[src/rtl/hilo_pkg.sv]
// Shared types, op encodings and helpers for the HI/LO multiply/divide unit.
// Optional multiply-accumulate ops are enabled by defining HILO_MADD_EN.
package hilo_pkg;

    localparam int unsigned DATA_W   = 32;
    localparam int unsigned ITER_CNT = 32;

    typedef enum logic [2:0] {
        OP_MULT  = 3'b000,
        OP_MULTU = 3'b001,
        OP_DIV   = 3'b010,
        OP_DIVU  = 3'b011,
        OP_MADD  = 3'b100,
        OP_MADDU = 3'b101,
        OP_MTHI  = 3'b110,
        OP_MTLO  = 3'b111
    } op_e;

    typedef enum logic [1:0] {
        ST_IDLE = 2'd0,
        ST_CALC = 2'd1,
        ST_FIX  = 2'd2
    } state_e;

    function automatic logic is_div_op(input op_e op);
        return (op == OP_DIV) || (op == OP_DIVU);
    endfunction

    function automatic logic is_signed_op(input op_e op);
        return (op == OP_MULT) || (op == OP_DIV) || (op == OP_MADD);
    endfunction

    // Ops that run through the iterative datapath and raise busy
    function automatic logic is_arith_op(input op_e op);
`ifdef HILO_MADD_EN
        return (op != OP_MTHI) && (op != OP_MTLO);
`else
        return (op == OP_MULT) || (op == OP_MULTU) ||
               (op == OP_DIV)  || (op == OP_DIVU);
`endif
    endfunction

    function automatic logic [DATA_W-1:0] magnitude(input logic [DATA_W-1:0] v,
                                                    input logic neg);
        return neg ? DATA_W'(-v) : v;
    endfunction

endpackage

[src/rtl/hilo_if.sv]
// Request/result bundle between an issuing pipeline and the HI/LO unit.
interface hilo_if;
    import hilo_pkg::*;

    logic              start;
    logic [2:0]        op;
    logic [DATA_W-1:0] rs;
    logic [DATA_W-1:0] rt;
    logic              cancel;
    logic              busy;
    logic [DATA_W-1:0] hi;
    logic [DATA_W-1:0] lo;

    modport master (output start, op, rs, rt, cancel, input  busy, hi, lo);
    modport slave  (input  start, op, rs, rt, cancel, output busy, hi, lo);

endinterface

[src/rtl/hilo_iter_core.sv]
// One-bit-per-step datapath: unsigned shift-add multiply or restoring divide
// on magnitudes; acc/shift registers read out as raw {hi,lo}.
module hilo_iter_core
    import hilo_pkg::*;
#(
    parameter int unsigned W = DATA_W
)
(
    input  logic         clk,
    input  logic         rst_n,
    input  logic         i_load,
    input  logic         i_en,
    input  logic         i_is_div,
    input  logic [W-1:0] i_rs,
    input  logic [W-1:0] i_rt,
    output logic [W-1:0] o_hi,
    output logic [W-1:0] o_lo
);

    logic         r_is_div;
    logic [W-1:0] r_acc;
    logic [W-1:0] r_sh;
    logic [W-1:0] r_opnd;

    logic [W:0]   w_sum;
    logic [W:0]   w_shift;
    logic         w_ge;
    logic [W-1:0] w_sub;
    logic [W-1:0] w_acc_nx;
    logic [W-1:0] w_sh_nx;

    // Multiply: acc accumulates multiplicand, multiplier shifts out of sh.
    // Divide: sh shifts dividend bits into acc, quotient bits shift into sh.
    always_comb begin
        w_sum    = {1'b0, r_acc} + (r_sh[0] ? {1'b0, r_opnd} : {(W+1){1'b0}});
        w_shift  = {r_acc, r_sh[W-1]};
        w_ge     = (w_shift >= {1'b0, r_opnd});
        w_sub    = W'(w_shift - {1'b0, r_opnd});
        w_acc_nx = w_sum[W:1];
        w_sh_nx  = {w_sum[0], r_sh[W-1:1]};
        if (r_is_div) begin
            w_acc_nx = w_ge ? w_sub : w_shift[W-1:0];
            w_sh_nx  = {r_sh[W-2:0], w_ge};
        end
    end

    always_ff @(posedge clk or negedge rst_n) begin
        if (!rst_n) begin
            r_is_div <= 1'b0;
            r_acc    <= '0;
            r_sh     <= '0;
            r_opnd   <= '0;
        end else if (i_load) begin
            r_is_div <= i_is_div;
            r_acc    <= '0;
            r_sh     <= i_is_div ? i_rs : i_rt;
            r_opnd   <= i_is_div ? i_rt : i_rs;
        end else if (i_en) begin
            r_acc    <= w_acc_nx;
            r_sh     <= w_sh_nx;
        end
    end

    assign o_hi = r_acc;
    assign o_lo = r_sh;

endmodule

[src/rtl/hilo_unit.sv]
// HI/LO unit: FSM, operand capture, sign fixup and architectural HI/LO.
// Define HILO_MADD_EN to enable MADD/MADDU (accumulate into {hi,lo} in FIX).
module hilo_unit
    import hilo_pkg::*;
#(
    parameter int unsigned XLEN = 32
)
(
    input  logic  clk,
    input  logic  rst_n,
    hilo_if.slave bus
);

    localparam int unsigned W     = XLEN;
    localparam int unsigned P_W   = 2 * XLEN;
    localparam int unsigned CNT_W = $clog2(ITER_CNT);

    state_e           r_state;
    state_e           w_next;
    logic             r_busy;
    logic [CNT_W-1:0] r_cnt;
    op_e              r_op;
    logic             r_neg_a;
    logic             r_neg_b;
    logic [W-1:0]     r_hi;
    logic [W-1:0]     r_lo;

    op_e              w_op;
    logic             w_sgn;
    logic             w_load;
    logic             w_en;
    logic             w_fix_wr;
    logic             w_mv_hi;
    logic             w_mv_lo;
    logic [W-1:0]     w_core_hi;
    logic [W-1:0]     w_core_lo;
    logic [P_W-1:0]   w_prod;
    logic [W-1:0]     w_quo;
    logic [W-1:0]     w_rem;
    logic [P_W-1:0]   w_res;

    assign w_op  = op_e'(bus.op);
    assign w_sgn = is_signed_op(w_op);

    hilo_iter_core #(.W(W)) u_core (
        .clk      (clk),
        .rst_n    (rst_n),
        .i_load   (w_load),
        .i_en     (w_en),
        .i_is_div (is_div_op(w_op)),
        .i_rs     (magnitude(bus.rs, w_sgn & bus.rs[W-1])),
        .i_rt     (magnitude(bus.rt, w_sgn & bus.rt[W-1])),
        .o_hi     (w_core_hi),
        .o_lo     (w_core_lo)
    );

    // Next-state and control; cancel wins over both a new start and the FIX write
    always_comb begin
        w_next   = r_state;
        w_load   = 1'b0;
        w_en     = 1'b0;
        w_fix_wr = 1'b0;
        w_mv_hi  = 1'b0;
        w_mv_lo  = 1'b0;
        unique case (r_state)
            ST_IDLE: begin
                if (bus.start && !bus.cancel) begin
                    if (is_arith_op(w_op)) begin
                        w_load = 1'b1;
                        w_next = ST_CALC;
                    end else begin
                        w_mv_hi = (w_op == OP_MTHI);
                        w_mv_lo = (w_op == OP_MTLO);
                    end
                end
            end
            ST_CALC: begin
                if (bus.cancel) begin
                    w_next = ST_IDLE;
                end else begin
                    w_en = 1'b1;
                    if (r_cnt == CNT_W'(ITER_CNT - 1)) w_next = ST_FIX;
                end
            end
            ST_FIX: begin
                w_next   = ST_IDLE;
                w_fix_wr = !bus.cancel;
            end
            default: w_next = ST_IDLE;
        endcase
    end

    always_ff @(posedge clk or negedge rst_n) begin
        if (!rst_n) begin
            r_state <= ST_IDLE;
            r_busy  <= 1'b0;
        end else begin
            r_state <= w_next;
            r_busy  <= (w_next != ST_IDLE);
        end
    end

    always_ff @(posedge clk or negedge rst_n) begin
        if (!rst_n) begin
            r_cnt   <= '0;
            r_op    <= OP_MULT;
            r_neg_a <= 1'b0;
            r_neg_b <= 1'b0;
        end else if (w_load) begin
            r_cnt   <= '0;
            r_op    <= w_op;
            r_neg_a <= w_sgn & bus.rs[W-1];
            r_neg_b <= w_sgn & bus.rt[W-1];
        end else if (w_en) begin
            r_cnt   <= r_cnt + CNT_W'(1);
        end
    end

    // Sign fixup: product/quotient negated on differing signs, remainder follows dividend
    always_comb begin
        w_prod = {w_core_hi, w_core_lo};
        if (r_neg_a ^ r_neg_b) w_prod = -w_prod;
        w_quo  = (r_neg_a ^ r_neg_b) ? -w_core_lo : w_core_lo;
        w_rem  = r_neg_a ? -w_core_hi : w_core_hi;
        w_res  = w_prod;
        if (is_div_op(r_op)) begin
            w_res = {w_rem, w_quo};
        end
`ifdef HILO_MADD_EN
        else if ((r_op == OP_MADD) || (r_op == OP_MADDU)) begin
            w_res = {r_hi, r_lo} + w_prod;
        end
`endif
    end

    always_ff @(posedge clk or negedge rst_n) begin
        if (!rst_n) begin
            r_hi <= '0;
            r_lo <= '0;
        end else if (w_fix_wr) begin
            r_hi <= w_res[P_W-1:W];
            r_lo <= w_res[W-1:0];
        end else begin
            if (w_mv_hi) r_hi <= bus.rs;
            if (w_mv_lo) r_lo <= bus.rs;
        end
    end

    assign bus.busy = r_busy;
    assign bus.hi   = r_hi;
    assign bus.lo   = r_lo;

endmodule

[src/flat_wrapper.sv]
// flat-port wrapper written by rule: the top's interface ports become plain ports
module hilo_unit_flat import hilo_pkg::*;
#(
    parameter int unsigned XLEN = 32
)
  (clk, rst_n, bus_start, bus_op, bus_rs, bus_rt, bus_cancel, bus_busy, bus_hi, bus_lo);
  hilo_if bus_i ();
  input  logic clk;
  input  logic rst_n;
  input wire logic [$bits(bus_i.start)-1:0] bus_start;
  input wire logic [$bits(bus_i.op)-1:0] bus_op;
  input wire logic [$bits(bus_i.rs)-1:0] bus_rs;
  input wire logic [$bits(bus_i.rt)-1:0] bus_rt;
  input wire logic [$bits(bus_i.cancel)-1:0] bus_cancel;
  output wire logic [$bits(bus_i.busy)-1:0] bus_busy;
  output wire logic [$bits(bus_i.hi)-1:0] bus_hi;
  output wire logic [$bits(bus_i.lo)-1:0] bus_lo;
  assign bus_i.start = bus_start;
  assign bus_i.op = bus_op;
  assign bus_i.rs = bus_rs;
  assign bus_i.rt = bus_rt;
  assign bus_i.cancel = bus_cancel;
  assign bus_busy = bus_i.busy;
  assign bus_hi = bus_i.hi;
  assign bus_lo = bus_i.lo;
  hilo_unit #(.XLEN(XLEN)) u_core (.clk(clk), .rst_n(rst_n), .bus(bus_i));
endmodule
[config.mk]
export PLATFORM = asap7
export DESIGN_NAME = hilo_unit_flat
export DESIGN_NICKNAME = d
export VERILOG_FILES = /design/src/rtl/hilo_pkg.sv /design/src/rtl/hilo_if.sv /design/src/rtl/hilo_iter_core.sv /design/src/rtl/hilo_unit.sv /design/src/flat_wrapper.sv
export SDC_FILE = /design/constraint.sdc
export NUM_CORES = 1
export LEC_CHECK = 0
export BUFFER_PORTS_ARGS = -buffer_cell BUFx2_ASAP7_75t_R
export CORE_AREA = 1.2 1.2 28.2 28.4
export CORNER = BC
export CTS_CLUSTER_DIAMETER = 25
export CTS_CLUSTER_SIZE = 24
export DETAILED_ROUTE_END_ITERATION = 10
export DIE_AREA = 0 0 29.4 29.6
export PLACE_DENSITY_LB_ADDON = 0.12
export SLEW_MARGIN = 40
export SYNTH_ARGS = -nofsm -noshare
export SYNTH_HDL_FRONTEND = slang
export SYNTH_HIERARCHICAL = 1
export SYNTH_MINIMUM_KEEP_SIZE = 0
export SYNTH_SLANG_ARGS = --single-unit
export TNS_END_PERCENT = 10
[constraint.sdc]
# times in ps, capacitances in fF
create_clock -name clk -period 421 [get_ports clk]
set_input_delay 0 -clock clk [delete_from_list [all_inputs] [get_ports clk]]
set_output_delay 0 -clock clk [all_outputs]
set_load 2 [all_outputs]
[asap7_excerpts/config.mk]
# Some lines of asap7/config.mk
# The design's config.mk overrides what is set with ?=.
export DONT_USE_CELLS          = *x1p*_ASAP7* *xp*_ASAP7*
export DONT_USE_CELLS          += SDF* ICG*
export MIN_ROUTING_LAYER       ?= M2
export MIN_CLK_ROUTING_LAYER   ?= M4
export MAX_ROUTING_LAYER       ?= M7
[asap7_excerpts/tech.lef]
# Some lines of asap7/lef/asap7_tech_1x_201209.lef
LAYER M1
  TYPE ROUTING ;
  DIRECTION VERTICAL ;
  PITCH 0.036 ;
  WIDTH 0.018 ;
END M1
LAYER M2
  TYPE ROUTING ;
  DIRECTION HORIZONTAL ;
  WIDTH 0.018 ;
  PITCH 0.045 0.036 ;
END M2
LAYER M3
  TYPE ROUTING ;
  DIRECTION VERTICAL ;
  PITCH 0.036 ;
  WIDTH 0.018 ;
END M3
LAYER M4
  TYPE ROUTING ;
  DIRECTION HORIZONTAL ;
  PITCH 0.048 ;
  WIDTH 0.024 ;
END M4
LAYER M5
  TYPE ROUTING ;
  DIRECTION VERTICAL ;
  PITCH 0.048 ;
  WIDTH 0.024 ;
END M5
LAYER M6
  TYPE ROUTING ;
  DIRECTION HORIZONTAL ;
  PITCH 0.064 ;
  WIDTH 0.032 ;
END M6
LAYER M7
  TYPE ROUTING ;
  DIRECTION VERTICAL ;
  PITCH 0.064 ;
  WIDTH 0.032 ;
  TYPE ROUTING ;
  DIRECTION VERTICAL ;
END M7
# Some lines of asap7/lef/asap7sc7p5t_28_R_1x_220121a.lef
SITE asap7sc7p5t
  CLASS CORE ;
  SIZE 0.054 BY 0.270 ;
END asap7sc7p5t
[asap7_excerpts/setRC.tcl]
# Some lines of asap7/setRC.tcl
# kohm/um and fF/um, for estimates until the routed wires are extracted.
set_layer_rc -layer M2 -resistance 4.62311E-02 -capacitance 1.84542E-01
set_layer_rc -layer M3 -resistance 3.63251E-02 -capacitance 1.53955E-01
set_layer_rc -layer M4 -resistance 2.03083E-02 -capacitance 1.89434E-01
set_layer_rc -layer M5 -resistance 1.93005E-02 -capacitance 1.71593E-01
set_layer_rc -layer M6 -resistance 1.18619E-02 -capacitance 1.76146E-01
set_layer_rc -layer M7 -resistance 1.25311E-02 -capacitance 1.47030E-01
set_wire_rc -signal -resistance 3.23151E-02 -capacitance 1.73323E-01
set_wire_rc -clock -resistance 5.13971E-02 -capacitance 1.44549E-01
[asap7_excerpts/cells.lib]
/* An excerpt, not the whole library; the values are those that the flow read. Cells: for some kinds
   of gate, the type with the most total area after synthesis (run 1). Some cells of the worst setup
   path after synthesis (run 1) are included. Delay tables are given for some arcs of that path, cut
   to the rows and columns near its slews and loads. Where several tables fit an arc's edges, the
   slowest sets its delay; tables that set no delay on this path are left out. Units and nominal
   conditions, the same in each file, are given once. Everything else is left out. */
/* asap7/lib/NLDM/asap7sc7p5t_AO_RVT_FF_nldm_211120.lib.gz */
library (asap7sc7p5t_AO_RVT_FF_nldm_211120) {
  delay_model : table_lookup;
  capacitive_load_unit (1,ff);
  leakage_power_unit : "1pW";
  time_unit : "1ps";
  voltage_unit : "1V";
  nom_temperature : 0;
  nom_voltage : 0.77;
  operating_conditions (PVT_0P77V_0C) {
    process : 1;
    temperature : 0;
    voltage : 0.77;
  }
  lu_table_template (delay_template_7x7_x1) {
    variable_1 : input_net_transition;
    variable_2 : total_output_net_capacitance;
  }
  cell (AO221x1_ASAP7_75t_R) {
    area : 0.1458;
    pin (Y) {
      direction : output;
      function : "(A1 * A2) + (B1 * B2) + (C)";
      max_capacitance : 46.08;
      timing () {
        related_pin : "A2";
        timing_sense : positive_unate;
        timing_type : combinational;
        when : "(A1 * !B1 * !B2 * !C)";
        cell_rise (delay_template_7x7_x1) {
          index_1 ("5, 10, 20");
          index_2 ("0.72, 1.44");
          values ( \
            "19.7361, 22.3034", \
            "20.6938, 23.2567", \
            "22.6326, 25.187" \
          );
        }
      }
    }
    pin (A1) {
      direction : input;
      capacitance : 0.524398;
    }
    pin (A2) {
      direction : input;
      capacitance : 0.490212;
    }
    pin (B1) {
      direction : input;
      capacitance : 0.570435;
    }
    pin (B2) {
      direction : input;
      capacitance : 0.537586;
    }
    pin (C) {
      direction : input;
      capacitance : 0.534412;
    }
  }
  cell (AOI21x1_ASAP7_75t_R) {
    area : 0.11664;
    leakage_power () {
      value : 80.7926;
    }
    pin (Y) {
      direction : output;
      function : "(!A1 * !B) + (!A2 * !B)";
      max_capacitance : 23.04;
    }
    pin (A1) {
      direction : input;
      capacitance : 1.23979;
    }
    pin (A2) {
      direction : input;
      capacitance : 1.08977;
    }
    pin (B) {
      direction : input;
      capacitance : 1.24162;
    }
  }
}
/* asap7/lib/NLDM/asap7sc7p5t_INVBUF_RVT_FF_nldm_220122.lib.gz */
library (asap7sc7p5t_INVBUF_RVT_FF_nldm_211120) {
  lu_table_template (delay_template_7x7_x1) {
    variable_1 : input_net_transition;
    variable_2 : total_output_net_capacitance;
  }
  cell (BUFx2_ASAP7_75t_R) {
    area : 0.0729;
    pin (Y) {
      direction : output;
      function : "A";
      max_capacitance : 92.16;
      timing () {
        related_pin : "A";
        timing_sense : positive_unate;
        timing_type : combinational;
        cell_fall (delay_template_7x7_x1) {
          index_1 ("10, 20, 40");
          index_2 ("2.88, 5.76, 11.52");
          values ( \
            "17.2451, 21.0313, 27.9712", \
            "20.3794, 24.1683, 31.066", \
            "25.2633, 29.1814, 36.1697" \
          );
        }
      }
    }
    pin (A) {
      direction : input;
      capacitance : 0.577042;
    }
  }
}
/* asap7/lib/NLDM/asap7sc7p5t_OA_RVT_FF_nldm_211120.lib.gz */
library (asap7sc7p5t_OA_RVT_FF_nldm_211120) {
  cell (OA211x2_ASAP7_75t_R) {
    area : 0.11664;
    leakage_power () {
      value : 109.87;
    }
    pin (Y) {
      direction : output;
      function : "(A1 * B * C) + (A2 * B * C)";
      max_capacitance : 92.16;
    }
    pin (A1) {
      direction : input;
      capacitance : 0.541166;
    }
    pin (A2) {
      direction : input;
      capacitance : 0.570419;
    }
    pin (B) {
      direction : input;
      capacitance : 0.437017;
    }
    pin (C) {
      direction : input;
      capacitance : 0.447261;
    }
  }
}
/* asap7/lib/NLDM/asap7sc7p5t_SIMPLE_RVT_FF_nldm_211120.lib.gz */
library (asap7sc7p5t_SIMPLE_RVT_FF_nldm_250407) {
  lu_table_template (delay_template_7x7) {
    variable_1 : input_net_transition;
    variable_2 : total_output_net_capacitance;
  }
  cell (FAx1_ASAP7_75t_R) {
    area : 0.20412;
    pin (CON) {
      direction : output;
      function : "(!A * !B) + (!A * !CI) + (!B * !CI)";
      max_capacitance : 46.08;
      timing () {
        related_pin : "CI";
        timing_sense : negative_unate;
        timing_type : combinational;
        when : "(!A * B)";
        cell_rise (delay_template_7x7) {
          index_1 ("5, 10, 20");
          index_2 ("1.44, 2.88");
          values ( \
            "17.357, 24.9282", \
            "18.8075, 26.4331", \
            "21.8717, 29.5052" \
          );
        }
      }
    }
    pin (SN) {
      direction : output;
      function : "(A * B * !CI) + (A * !B * CI) + (!A * B * CI) + (!A * !B * !CI)";
      max_capacitance : 46.08;
    }
    pin (A) {
      direction : input;
      capacitance : 2.04328;
    }
    pin (B) {
      direction : input;
      capacitance : 2.24198;
    }
    pin (CI) {
      direction : input;
      capacitance : 1.65129;
    }
  }
  cell (NAND2x1_ASAP7_75t_R) {
    area : 0.08748;
    cell_leakage_power : 73.0228;
    leakage_power () {
      value : 73.0228;
    }
    pin (Y) {
      direction : output;
      function : "(!A) + (!B)";
      max_capacitance : 46.08;
      timing () {
        related_pin : "A";
        timing_sense : negative_unate;
        timing_type : combinational;
        cell_rise (delay_template_7x7) {
          index_1 ("5, 10, 20");
          index_2 ("1.44, 2.88");
          values ( \
            "9.7572, 13.6493", \
            "11.4082, 15.3268", \
            "14.6909, 18.764" \
          );
        }
      }
    }
    pin (A) {
      direction : input;
      capacitance : 1.07898;
    }
    pin (B) {
      direction : input;
      capacitance : 1.08055;
    }
  }
  cell (OR2x2_ASAP7_75t_R) {
    area : 0.08748;
    pin (Y) {
      direction : output;
      function : "(A) + (B)";
      max_capacitance : 92.16;
      timing () {
        related_pin : "A";
        timing_sense : positive_unate;
        timing_type : combinational;
        cell_fall (delay_template_7x7) {
          index_1 ("10, 20, 40");
          index_2 ("1.44, 2.88");
          values ( \
            "17.8061, 20.2612", \
            "20.041, 22.4971", \
            "23.4809, 26.0188" \
          );
        }
      }
    }
    pin (A) {
      direction : input;
      capacitance : 0.574119;
    }
    pin (B) {
      direction : input;
      capacitance : 0.572042;
    }
  }
  cell (XNOR2x2_ASAP7_75t_R) {
    area : 0.16038;
    cell_leakage_power : 154.365;
    leakage_power () {
      value : 154.365;
    }
    pin (Y) {
      direction : output;
      function : "(A * B) + (!A * !B)";
      max_capacitance : 92.16;
    }
    pin (A) {
      direction : input;
      capacitance : 1.08224;
    }
    pin (B) {
      direction : input;
      capacitance : 1.01434;
    }
  }
  cell (XOR2x2_ASAP7_75t_R) {
    area : 0.16038;
    pin (Y) {
      direction : output;
      function : "(A * !B) + (!A * B)";
      max_capacitance : 92.16;
      timing () {
        related_pin : "B";
        timing_sense : non_unate;
        timing_type : combinational;
        cell_rise (delay_template_7x7) {
          index_1 ("10, 20");
          index_2 ("1.44, 2.88, 5.76");
          values ( \
            "25.3921, 28.0178, 32.4869", \
            "28.3523, 30.9757, 35.4471" \
          );
        }
      }
    }
    pin (A) {
      direction : input;
      capacitance : 0.995826;
    }
    pin (B) {
      direction : input;
      capacitance : 1.08174;
    }
  }
}
/* asap7/lib/NLDM/asap7sc7p5t_SEQ_RVT_FF_nldm_220123.lib */
library (asap7sc7p5t_SEQ_RVT_FF_nldm_220123) {
  cell (DFFASRHQNx1_ASAP7_75t_R) {
    area : 0.37908;
    leakage_power () {
      value : 190.671;
    }
    pin (QN) {
      direction : output;
      function : "IQN";
      max_capacitance : 46.08;
    }
    pin (CLK) {
      direction : input;
      capacitance : 0.503152;
    }
    pin (D) {
      direction : input;
      capacitance : 0.623429;
    }
    pin (RESETN) {
      direction : input;
      capacitance : 0.802909;
    }
    pin (SETN) {
      direction : input;
      capacitance : 1.16446;
    }
    ff (IQN,IQNN) {
      clear : "!SETN";
      clocked_on : "CLK";
      next_state : "!D";
      preset : "!RESETN";
    }
  }
}
Cells and area after synthesis (run 1), for the excerpt's cell types
instances and area
  cell type         count  area of all instances (um2)
  DFFASRHQNx1       173    65.581
  XNOR2x2           196    31.434
  NAND2x1           222    19.421
  OA211x2           150    17.496
  AOI21x1           110    12.830
  BUFx2             140    10.206
  XOR2x2            56     8.981
  AO221x1           47     6.853
  OR2x2             60     5.249
  FAx1              2      0.408
  other types (42)  1209   110.312
  total             2365   288.771

Slew, load and delay along the worst setup path after synthesis (run 1)
No wires, ideal clock.

start of the path
  path type = register to register
  launch clock arrival = 0.0 ps

arc by arc
  cell type    pins       transitions   input slew (ps)  load (fF)  arc delay (ps)
  DFFASRHQNx1  CLK -> QN  rise -> fall  0.0              0.58       34.2
  BUFx2        A -> Y     fall -> fall  13.4             4.26       20.1
  BUFx2        A -> Y     fall -> fall  13.8             9.98       27.3
  BUFx3        A -> Y     fall -> fall  27.5             6.86       23.9
  BUFx3        A -> Y     fall -> fall  15.0             7.05       20.7
  BUFx2        A -> Y     fall -> fall  14.9             9.39       26.9
  BUFx2        A -> Y     fall -> fall  26.1             8.32       28.8
  OR2x2        A -> Y     fall -> fall  23.8             1.65       21.0
  FAx1         CI -> CON  fall -> rise  8.8              1.77       20.2
  INVx1        A -> Y     rise -> fall  37.3             2.40       16.3
  AO21x1       A2 -> Y    fall -> fall  20.1             0.53       17.0
  AO221x1      C -> Y     fall -> fall  6.7              1.48       24.1
  AO32x1       B2 -> Y    fall -> fall  12.6             1.82       26.8
  AO21x1       A1 -> Y    fall -> fall  13.9             1.66       19.6
  AO21x1       A1 -> Y    fall -> fall  11.6             1.66       19.0
  NAND2x1      A -> Y     fall -> rise  11.6             2.24       14.1
  AO21x1       A1 -> Y    rise -> rise  19.1             1.08       15.7
  XOR2x2       B -> Y     rise -> rise  10.0             0.49       23.7
  AO221x1      A2 -> Y    rise -> rise  6.3              0.62       19.6

end of the path
  arrival time = 419.0 ps
  required time = 406.1 ps
  setup slack = -12.9 ps

==> flow_metrics.env, run 1 <==
export IMPL_status="finished clean"
export IMPL_worst_path_max_fanout=21
export IMPL_pwr_share_clk_pct=12.4
export IMPL_gpl_final_weighted_congestion=0.629
export IMPL_regToRegStartpoint="u_core/u_core/r_opnd[18]"
export IMPL_die_area_um2=870
export IMPL_startpoint="u_core/u_core/r_opnd[18]"
export IMPL_design_final_nets=2886
export IMPL_finalCoreUtilization_pct=45.7
export IMPL_groute_usage_overall_pct=12.9
export IMPL_post_route_cells_drive_above_1_share_pct=44.8
export IMPL_drtAntennaViolNets=0
export IMPL_viasPerCell=8.22
export IMPL_cellLeakagePower_nw=213
export IMPL_crit_buf_inv=1
export IMPL_critical_path_top_cell_by_count="AND4x1"
export IMPL_unrepaired_setup_endpoints_after_global_routing="false"
export IMPL_grt_pass1_wl_um=13600
export IMPL_finalSetupTns_ps=0
export IMPL_final_min_period_over_clock_period_pct=88.3
export IMPL_max_cap_violations=0
export IMPL_placed_cell_count=2840
export IMPL_synth_warning_count=34
export IMPL_critical_path_required_ps=467
export IMPL_max_stage_delay_ps=59
export IMPL_dp_hpwl_um=7200
export IMPL_crit_arrival_ps=418
export IMPL_postSynth_asyncResetShare_pct=100
export IMPL_timing_worst_setup_path_type="flip-flop to flip-flop"
export IMPL_num_vias=25300
export IMPL_firstDrtPassIters=5
export IMPL_drt_total_wl_um=9550
export IMPL_timing_final_crit_period_ps=372
export IMPL_drc=0
export IMPL_hold_path_startpoint="bus_rt[3]"
export IMPL_post_cts_resized=0
export IMPL_floorplan_initialDensity_pct=39.7
export IMPL_cts_post_setup_buffers_inserted=0
export IMPL_report_final_slew_viol_count=0
export IMPL_worstSkewPairLatency_ps=67
export IMPL_tightestPinTransition_ps=209
export IMPL_rows=100
export IMPL_tritoncts_clock_tree="done"
export IMPL_post_layout_nonfiller_instances=3076
export IMPL_initial_drc_count=591
export IMPL_clock_path_buffers=2
export IMPL_insertedDiodeCount=0
export IMPL_power_switching_mw=2.62
export IMPL_powerDensity_nw_per_um2=18100
export IMPL_io_pins=136
export IMPL_globalRoute_totalOverflow=0
export IMPL_seq_power_share_pct=17.2
export IMPL_port_buffer_count=135
export IMPL_cts_root_buffer_cell="BUFx8"
export IMPL_design_core_area_um2=728
export IMPL_report_final_setup_viol=0
export IMPL_dieHeight_um=29.6
export IMPL_synth_cell_types=52
export IMPL_synth_flop_cell="DFFASRHQNx1"
export IMPL_vdd_ir_drop_max_mv=6.40
export IMPL_end_kind="flip-flop"
export IMPL_yosysSeqAreaShare_pct=22.7
export IMPL_switching_share_pct=43.6
export IMPL_cts_num_sinks=173
export IMPL_combinational_share_of_power_pct=70.4
export IMPL_clock_tree_htree_level_count=4
export IMPL_postSynthCellCount=2365
export IMPL_final_hold_viol_count=0
export IMPL_syn_mean_instance_area_um2=0.122
export IMPL_fin_ws_ps=49.3
export IMPL_chipWidth_um=29.4
export IMPL_num_cts_buffers=17
export IMPL_worst_clock_skew_ps=7.69
export IMPL_path_category_of_the_worst_min_delay_check="primary input to flip-flop"
export IMPL_worst_slack_at_placement_ps=52.6
export IMPL_timing_critical_path_slowest_stage_cell="DFFASRHQNx1"
export IMPL_mappedNetlistArea_um2=289
export IMPL_area_growth_pct=15.1
export IMPL_grt_max_degree=75
export IMPL_critical_path_startpoint_type="flip-flop"
export IMPL_first_global_vias=21900
export IMPL_crit_chain="XNOR2x2 > AND4x1 > AND5x2 > AND4x1 > OA22x2 > OR3x2 > AO21x2 > BUFx6f > AND4x1 > OA21x2 > AO221x1"
export IMPL_slew_limit_headroom_pct=34.8
export IMPL_wl_per_cell_um=3.10
export IMPL_max_clock_freq_mhz=2690
export IMPL_internal_power_mw=3.39
export IMPL_synth_seq_cells=173
export IMPL_worst_path_dominant_cell_family="simple AND/OR/NAND/NOR gates"
export IMPL_clk_pin_slew_ps=12
==> sequential cells by signal, indices dropped and copies added (netlist names) <==
name / flops
u_core/r_neg_a: 1
u_core/bus.lo: 32
u_core/u_core/o_hi: 32
u_core/bus.busy: 1
u_core/u_core/o_lo: 32
u_core/u_core/r_is_div: 1
u_core/r_neg_b: 1
u_core/r_cnt: 5
u_core/r_state: 2
u_core/u_core/r_opnd: 32
u_core/bus.hi: 32
u_core/r_op: 2
==> repair_timing <==
action                                  in CTS  in global routing
endpoints found under the setup margin       0                  0
hold endpoints to repair                   197                 12
hold buffers                               199                  2
==> cells by family after synthesis <==
logic type                 share of synthesized area [%]
other                                             0.0303
AOI/OAI and AO/OA                                   26.5
buffers and inverters                               8.60
adders and majority gates                           1.41
xor gates and xnor gates                            15.0
and+or+nand+nor                                     25.8
DFF                                                 22.7
==> routing by layer <==
metal	global-route usage, %	wire (um)	part of all wire [%]
M2	29.7	3570	37
M6	0	1	0.010
M5	3.09	292	3.1
M7	0	0	0
M3	27.0	4780	50
M4	2.88	905	9.5
==> tightest hold or removal path: stages <==
cell     delay [ps]
BUFx2            10
BUFx2            14
XOR2x2           23
NAND2x1           8
OA211x2          17
AOI21x1           5
==> Yosys cell counts, types with 9 or more instances <==
master,instances,share of area (%)
INVx1,250,3.8
NAND2x1,222,6.7
XNOR2x2,196,11
DFFASRHQNx1,173,23
OA211x2,150,6.1
AND2x2,140,4.2
BUFx2,140,3.5
AO21x1,136,4.1
AOI21x1,110,4.4
OA21x2,105,3.7
OR3x1,93,2.8
OR4x1,88,3.1
NOR2x1,69,2.1
OR2x2,60,1.8
XOR2x2,56,3.1
AND3x1,51,1.5
AO221x1,47,2.4
MAJx2,28,1.3
OR5x1,26,1.1
BUFx3,24,0.73
AND4x1,21,0.74
AO32x1,20,0.81
OAI21x1,19,0.77
XNOR2x1,16,0.97
AO222x2,13,0.79
AO22x1,13,0.59
OA22x2,12,0.61
AND2x4,10,0.50
OAI22x1,9,0.45
==> through the flow <==
stage | instance area, um^2 | hold WS (ps) | power, mW
4_1_cts | 331 | 0.0217 | 5.98
3_3_place_gp | 308 | 23.9 | 5.17
3_5_place_dp | 308 | 23.2 | 5.18
6_report | 332 | 6.36 | 6.01
5_1_grt | 332 | 1.32 | 6.18
2_1_floorplan | 296 | -16.9 | 4.55
==> final timing paths <==
check,end,slack (ps),depth (start not counted)
setup / recovery,u_core/u_core/o_hi[28],49,11
hold / removal,u_core/u_core/r_opnd[3],6,6
setup reg to reg,u_core/u_core/o_hi[28],49,11
hold reg to reg,u_core/r_state[1],45,1
max in group asynchronous,u_core/bus.lo[25],319,8
min in group asynchronous,u_core/bus.busy,10,7
==> area by class of cell <==
type,count,area [um^2]
inverter,256,11.3
timing repair buffer,430,34.3
tap,251,7.32
tie,173,7.57
clock buffer,20,5.95
sequential,173,65.6
clock inverter,11,2.20
multi-input combinational,1762,198
fill,3926,395
==> power by group through the flow <==
stage / sequential (mW) / clock [mW] / combinational (mW)
after floorplan: 0.946 / 0 / 3.60
after global placement: 1.04 / 0 / 4.13
after detailed placement: 1.04 / 0 / 4.14
after CTS: 1.03 / 0.749 / 4.20
after global routing: 1.05 / 0.772 / 4.36
final: 1.04 / 0.743 / 4.23
==> placed cells by master, fill, tap and decap left out, types with 5 or more instances in the layout <==
cell type,synthesis,final
BUFx2,140,334
INVx1,250,249
NAND2x1,222,222
XNOR2x2,196,196
DFFASRHQNx1,173,173
TIEHIx1,2,173
OA211x2,150,150
AND2x2,140,140
AO21x1,136,136
AOI21x1,110,110
OA21x2,105,105
OR3x1,93,93
OR4x1,88,88
BUFx3,24,81
NOR2x1,69,69
OR2x2,60,60
XOR2x2,56,56
AND3x1,51,50
AO221x1,47,47
MAJx2,28,28
OR5x1,26,26
BUFx16f,0,20
AND4x1,21,20
AO32x1,20,20
OAI21x1,19,19
XNOR2x1,16,16
AO22x1,13,13
AO222x2,13,13
OA22x2,12,12
AND2x4,10,10
BUFx6f,6,10
OAI22x1,9,9
INVx2,6,7
OR3x2,6,6
AO31x2,5,5
AOI221x1,5,5
Power figures use the tool's default switching activity.
==> run 2, diff against run 1 <==
BUFFER_PORTS_ARGS = not set   (was -buffer_cell BUFx2_ASAP7_75t_R)
DONT_BUFFER_PORTS = 1   (was not set)
PLACE_DENSITY = 0.64   (was not set)
PLACE_DENSITY_LB_ADDON = not set   (was 0.12)
==> flow_metrics.env, run 2 (synthesis gave the netlist of run 1 again) <==
export IMPL_status="finished clean"
export IMPL_tightestPinTransition_ps=178
export IMPL_viasPerCell=8.44
export IMPL_m3WireLength_um=4570
export IMPL_drc=0
export IMPL_grt_busiest_layer="M2"
export IMPL_floorplan_initialDensity_pct=39.7
export IMPL_report_final_setup_viol=0
export IMPL_crit_arrival_ps=416
export IMPL_insertedDiodeCount=0
export IMPL_first_global_vias=22000
export IMPL_unrepaired_setup_endpoints_after_global_routing="false"
export IMPL_dp_hpwl_um=6640
export IMPL_die_area_um2=870
export IMPL_io_pins=136
export IMPL_tritoncts_clock_tree="done"
export IMPL_groute_usage_overall_pct=12.4
export IMPL_detailed_place_area_um2=298
export IMPL_critical_path_required_ps=465
export IMPL_mostFrequentLayoutCells="355 x BUFx2, 249 x INVx1, 222 x NAND2x1"
export IMPL_vdd_ir_drop_max_mv=5.71
export IMPL_cts_hold_repair_buffers=351
export IMPL_clock_tree_htree_level_count=4
export IMPL_m4_usage_pct=3.96
export IMPL_setup_reg_to_reg_worst_slack_ps=49
export IMPL_crit_end="u_core/u_core/o_hi[29]"
export IMPL_m4_layer_wire_length_in_the_routed_design_um=1320
export IMPL_drtAntennaViolNets=0
export IMPL_final_area_um2=334
export IMPL_final_hold_viol_count=0
export IMPL_critical_path_startpoint_type="flip-flop"
export IMPL_worstSkewPairLatency_ps=71
export IMPL_reg2reg_to="u_core/u_core/o_hi[29]"
export IMPL_design_core_area_um2=728
export IMPL_timing_worst_setup_path_type="flip-flop to flip-flop"
export IMPL_cts_num_sinks=173
export IMPL_finalSetupTns_ps=0
export IMPL_grt_max_degree=174
export IMPL_mostFrequentLayoutCell="BUFx2"
export IMPL_rows=100
export IMPL_cellLeakagePower_nw=217
export IMPL_grt_pass1_wl_um=13300
export IMPL_m3_usage_pct=25.5
export IMPL_timing_final_crit_period_ps=372
export IMPL_worst_clock_skew_ps=15.9
export IMPL_cts_root_buffer_cell="BUFx8"
export IMPL_globalRoute_totalOverflow=0
export IMPL_end_kind="flip-flop"
export IMPL_area_growth_pct=15.6
export IMPL_num_vias=26100
export IMPL_clk_pin_slew_ps=13
export IMPL_m2_usage_grt_pct=27.7
export IMPL_gpl_final_weighted_congestion=0.636
export IMPL_initial_drc_count=776
export IMPL_final_min_period_over_clock_period_pct=88.5
export IMPL_clock_path_buffers=2
export IMPL_m2Wirelength_um=3040
export IMPL_powerDensity_nw_per_um2=17900
export IMPL_p_total_mw=5.99
export IMPL_firstDrtPassIters=4
export IMPL_max_clock_freq_mhz=2690
export IMPL_slew_limit_headroom_pct=44.5
export IMPL_port_buffer_count=0
export IMPL_num_cts_buffers=17
export IMPL_regToRegStartpoint="u_core/u_core/o_hi[7]"
export IMPL_cts_post_setup_buffers_inserted=0
export IMPL_startpoint="u_core/u_core/o_hi[7]"
export IMPL_drt_total_wl_um=9270
export IMPL_final_hold_worst_slack_ps=0.464
export IMPL_report_final_slew_viol_count=0
export IMPL_worst_path_max_fanout=21
export IMPL_design_final_nets=2896
export IMPL_fillerInstances=3576
export IMPL_chipWidth_um=29.4
export IMPL_finalCoreUtilization_pct=45.9
export IMPL_wl_per_cell_um=3.00
export IMPL_path_category_of_the_worst_min_delay_check="primary input to async pin"
export IMPL_post_route_cells_drive_above_1_share_pct=45.1
export IMPL_reg2regPathDepth=12
export IMPL_dieHeight_um=29.6
export IMPL_max_cap_violations=0
## run 2: cell count changes in the layout (fill, tap and decap cells not counted), moves of 2 or more
cell,before,now
BUFx2,334,355
BUFx3,81,71
CKINVDCx5p33,3,1
BUFx6f,10,7
CKINVDCx8,0,3
## run 2: worst min-delay path by stage
stage                                   end  slack [ps]  cells after the start
global route                 u_core/r_neg_a         0.3                      6
CTS                 u_core/u_core/r_opnd[8]        0.06                      6
detailed placement        u_core/bus.hi[23]           9                      1
finish                      u_core/r_cnt[3]         0.5                      6
global placement          u_core/r_state[1]           5                      0
floorplan                   u_core/bus.busy         -17                      0
## run 2: final cells by class
class / instances / area, um^2 / share of cell area [%]
clock buffer: 18 / 5.54 / 1.66
clock inverter: 14 / 2.99 / 0.895
inverter: 256 / 11.3 / 3.38
multi-input combinational: 1762 / 198 / 59.4
sequential: 173 / 65.6 / 19.6
tap: 251 / 7.32 / 2.19
tie: 173 / 7.57 / 2.27
timing repair buffer: 440 / 35.3 / 10.6
## run 2: metal layers
metal | vias to the layer above | part of all wire (%)
M7 | - | 0
M6 | 0 | 0.011
M5 | 4 | 3.6
M4 | 274 | 14
M3 | 2438 | 49
M2 | 14400 | 33
M1 | 8940 | -
## run 2: metrics by stage
stage          std cells  setup slack [ps]
6_report            3087              48.6
3_3_place_gp        2691              54.7
5_1_grt             3087              42.5
3_5_place_dp        2694              53.6
2_1_floorplan       2536              4.54
4_1_cts             3077              51.1
## run 2: worst max-delay path: stages, from the launching register on
cell and delay (ps):
DFFASRHQNx1 45, BUFx3 26, INVx1 31, AO22x1 29, AO32x1 20, AOI221x1 12, OA21x2 23, OAI21x1 22
AO21x2 43, BUFx3 30, AND4x1 27, XNOR2x1 17, AO21x1 15
## run 2: report_power, final
group | total [mW] | switching, mW | internal, mW
Clock | 0.745 | 0.332 | 0.413
Combinational | 4.19 | 2.04 | 2.15
Sequential | 1.06 | 0.246 | 0.811
==> run 3, diff against run 2 <==
RECOVER_POWER = 25   (was not set)
==> flow_metrics.env, run 3 (synthesis gave the netlist of run 1 again) <==
export IMPL_status="finished clean"
export IMPL_clock_tree_htree_level_count=4
export IMPL_globalRoute_totalOverflow=0
export IMPL_drt_total_wl_um=9280
export IMPL_m4_layer_wire_length_in_the_routed_design_um=1320
export IMPL_critical_path_required_ps=466
export IMPL_firstDrtPassIters=4
export IMPL_pwr_share_clk_pct=12.5
export IMPL_unrepaired_setup_endpoints_after_global_routing="false"
export IMPL_cts_post_setup_buffers_inserted=0
export IMPL_timing_final_crit_period_ps=372
export IMPL_grt_max_degree=174
export IMPL_max_cap_violations=0
export IMPL_groute_usage_overall_pct=12.4
export IMPL_mostFrequentLayoutCell="BUFx2"
export IMPL_final_area_um2=334
export IMPL_crit_arrival_ps=417
export IMPL_clock_path_buffers=2
export IMPL_max_stage_delay_ps=45
export IMPL_worstSkewPairLatency_ps=72
export IMPL_final_hold_viol_count=0
export IMPL_regArea_um2=65.6
export IMPL_dieHeight_um=29.6
export IMPL_initial_drc_count=774
export IMPL_switching_share_pct=43.6
export IMPL_max_clock_freq_mhz=2690
export IMPL_port_buffer_count=0
export IMPL_critical_path_startpoint_type="flip-flop"
export IMPL_detailed_place_area_um2=298
export IMPL_die_area_um2=870
export IMPL_timing_worst_setup_path_type="flip-flop to flip-flop"
export IMPL_timing_critical_path_slowest_stage_cell="DFFASRHQNx1"
export IMPL_seq_power_share_pct=17.6
export IMPL_multi_input_logic_area_um2=198
export IMPL_wl_per_cell_um=3.01
export IMPL_drtAntennaViolNets=0
export IMPL_worst_path_max_fanout=21
export IMPL_report_final_slew_viol_count=0
export IMPL_viasPerCell=8.42
export IMPL_gpl_final_weighted_congestion=0.636
export IMPL_internal_power_mw=3.38
export IMPL_num_cts_buffers=17
export IMPL_reg2regPathDepth=12
export IMPL_slew_limit_headroom_pct=14.9
export IMPL_cts_hold_repair_buffers=351
export IMPL_cts_root_buffer_cell="BUFx8"
export IMPL_clk_pin_slew_ps=14
export IMPL_min_delay_path_depth=6
export IMPL_post_layout_nonfiller_instances=3087
export IMPL_insertedDiodeCount=0
export IMPL_cellLeakagePower_nw=216
export IMPL_m3WireLength_um=4600
export IMPL_power_switching_mw=2.62
export IMPL_crit_chain="BUFx3 > INVx1 > AO22x1 > AO32x1 > AOI221x1 > OA21x2 > OAI21x1 > AO21x2 > BUFx3 > AND4x1 > XNOR2x1 > AO21x1"
export IMPL_cts_num_sinks=173
export IMPL_num_vias=26000
export IMPL_critical_path_top_cell_by_count="BUFx3"
export IMPL_worst_clock_skew_ps=15.9
export IMPL_design_core_area_um2=728
export IMPL_path_category_of_the_worst_min_delay_check="primary input to flip-flop"
export IMPL_report_final_setup_viol=0
export IMPL_io_pins=136
export IMPL_grt_pass1_wl_um=13300
export IMPL_tritoncts_clock_tree="done"
export IMPL_first_global_vias=22000
export IMPL_final_min_period_over_clock_period_pct=88.4
export IMPL_setup_reg_to_reg_worst_slack_ps=49
export IMPL_rows=100
export IMPL_finalSetupTns_ps=0
export IMPL_end_kind="flip-flop"
export IMPL_vdd_ir_drop_max_mv=5.71
export IMPL_tightestPinTransition_ps=272
export IMPL_placed_cell_count=2694
export IMPL_post_route_cells_drive_above_1_share_pct=45.1
export IMPL_fillerInstances=3578
export IMPL_combinational_share_of_power_pct=69.9
export IMPL_drc=0
export IMPL_mostFrequentLayoutCells="357 x BUFx2, 249 x INVx1, 222 x NAND2x1"
export IMPL_floorplan_initialDensity_pct=39.7
export IMPL_powerDensity_nw_per_um2=18000
export IMPL_m2Wirelength_um=3040
export IMPL_dp_hpwl_um=6640
export IMPL_area_growth_pct=15.5
export IMPL_chipWidth_um=29.4
export IMPL_design_final_nets=2896
## run 3: path summary, 6_finish.rpt
path | from | end
setup / recovery | u_core/u_core/o_hi[7] | u_core/u_core/o_hi[29]
hold / removal | bus_start | u_core/r_neg_a
setup reg to reg | u_core/u_core/o_hi[7] | u_core/u_core/o_hi[29]
hold reg to reg | u_core/r_cnt[4] | u_core/r_state[1]
max in group asynchronous | rst_n | u_core/u_core/o_hi[27]
min in group asynchronous | rst_n | u_core/r_state[1]
## run 3: final cells by class
| class | instances | share of cell area (%) |
|---|---|---|
| clock inverters | 14 | 0.896 |
| flip-flops and latches | 173 | 19.7 |
| tie cells | 173 | 2.27 |
| clock buffers | 18 | 1.66 |
| well taps | 251 | 2.19 |
| multi-input cells | 1762 | 59.4 |
| repair buffers | 440 | 10.5 |
| inverters | 256 | 3.39 |
## run 3: routing by layer
layer,share of wire [%],GRT usage [%]
M2,33,27.7
M7,0,0
M3,50,25.5
M4,14,3.96
M5,3.6,3.26
M6,0.022,0
## run 3: power by group through the flow
stage	logic (mW)	clock network (mW)	registers, mW
after floorplan	3.60	0	0.946
after global placement	3.94	0	1.06
after detailed placement	3.96	0	1.06
after CTS	4.12	0.746	1.05
after global routing	4.29	0.767	1.07
final	4.19	0.747	1.06
## run 3: per-stage QoR
step                util [%]  worst slack (ps)  hold WS [ps]  power (mW)
finish                  45.8              49.0          1.42        5.99
global route            45.8              42.5         0.287        6.13
CTS                     45.6              51.1        0.0645        5.92
detailed placement      40.9              53.6          8.85        5.02
global placement        40.8              54.7          5.09        5.00
floorplan                  -              4.54         -16.9        4.55
## run 3: worst max-delay path, delay by kind of cell (launching register included)
kind,cells,cell delay (ps)
buf+inv,3,87
flops,1,45
xor+xnor,1,17
compound gates,7,162
simple gates,1,28
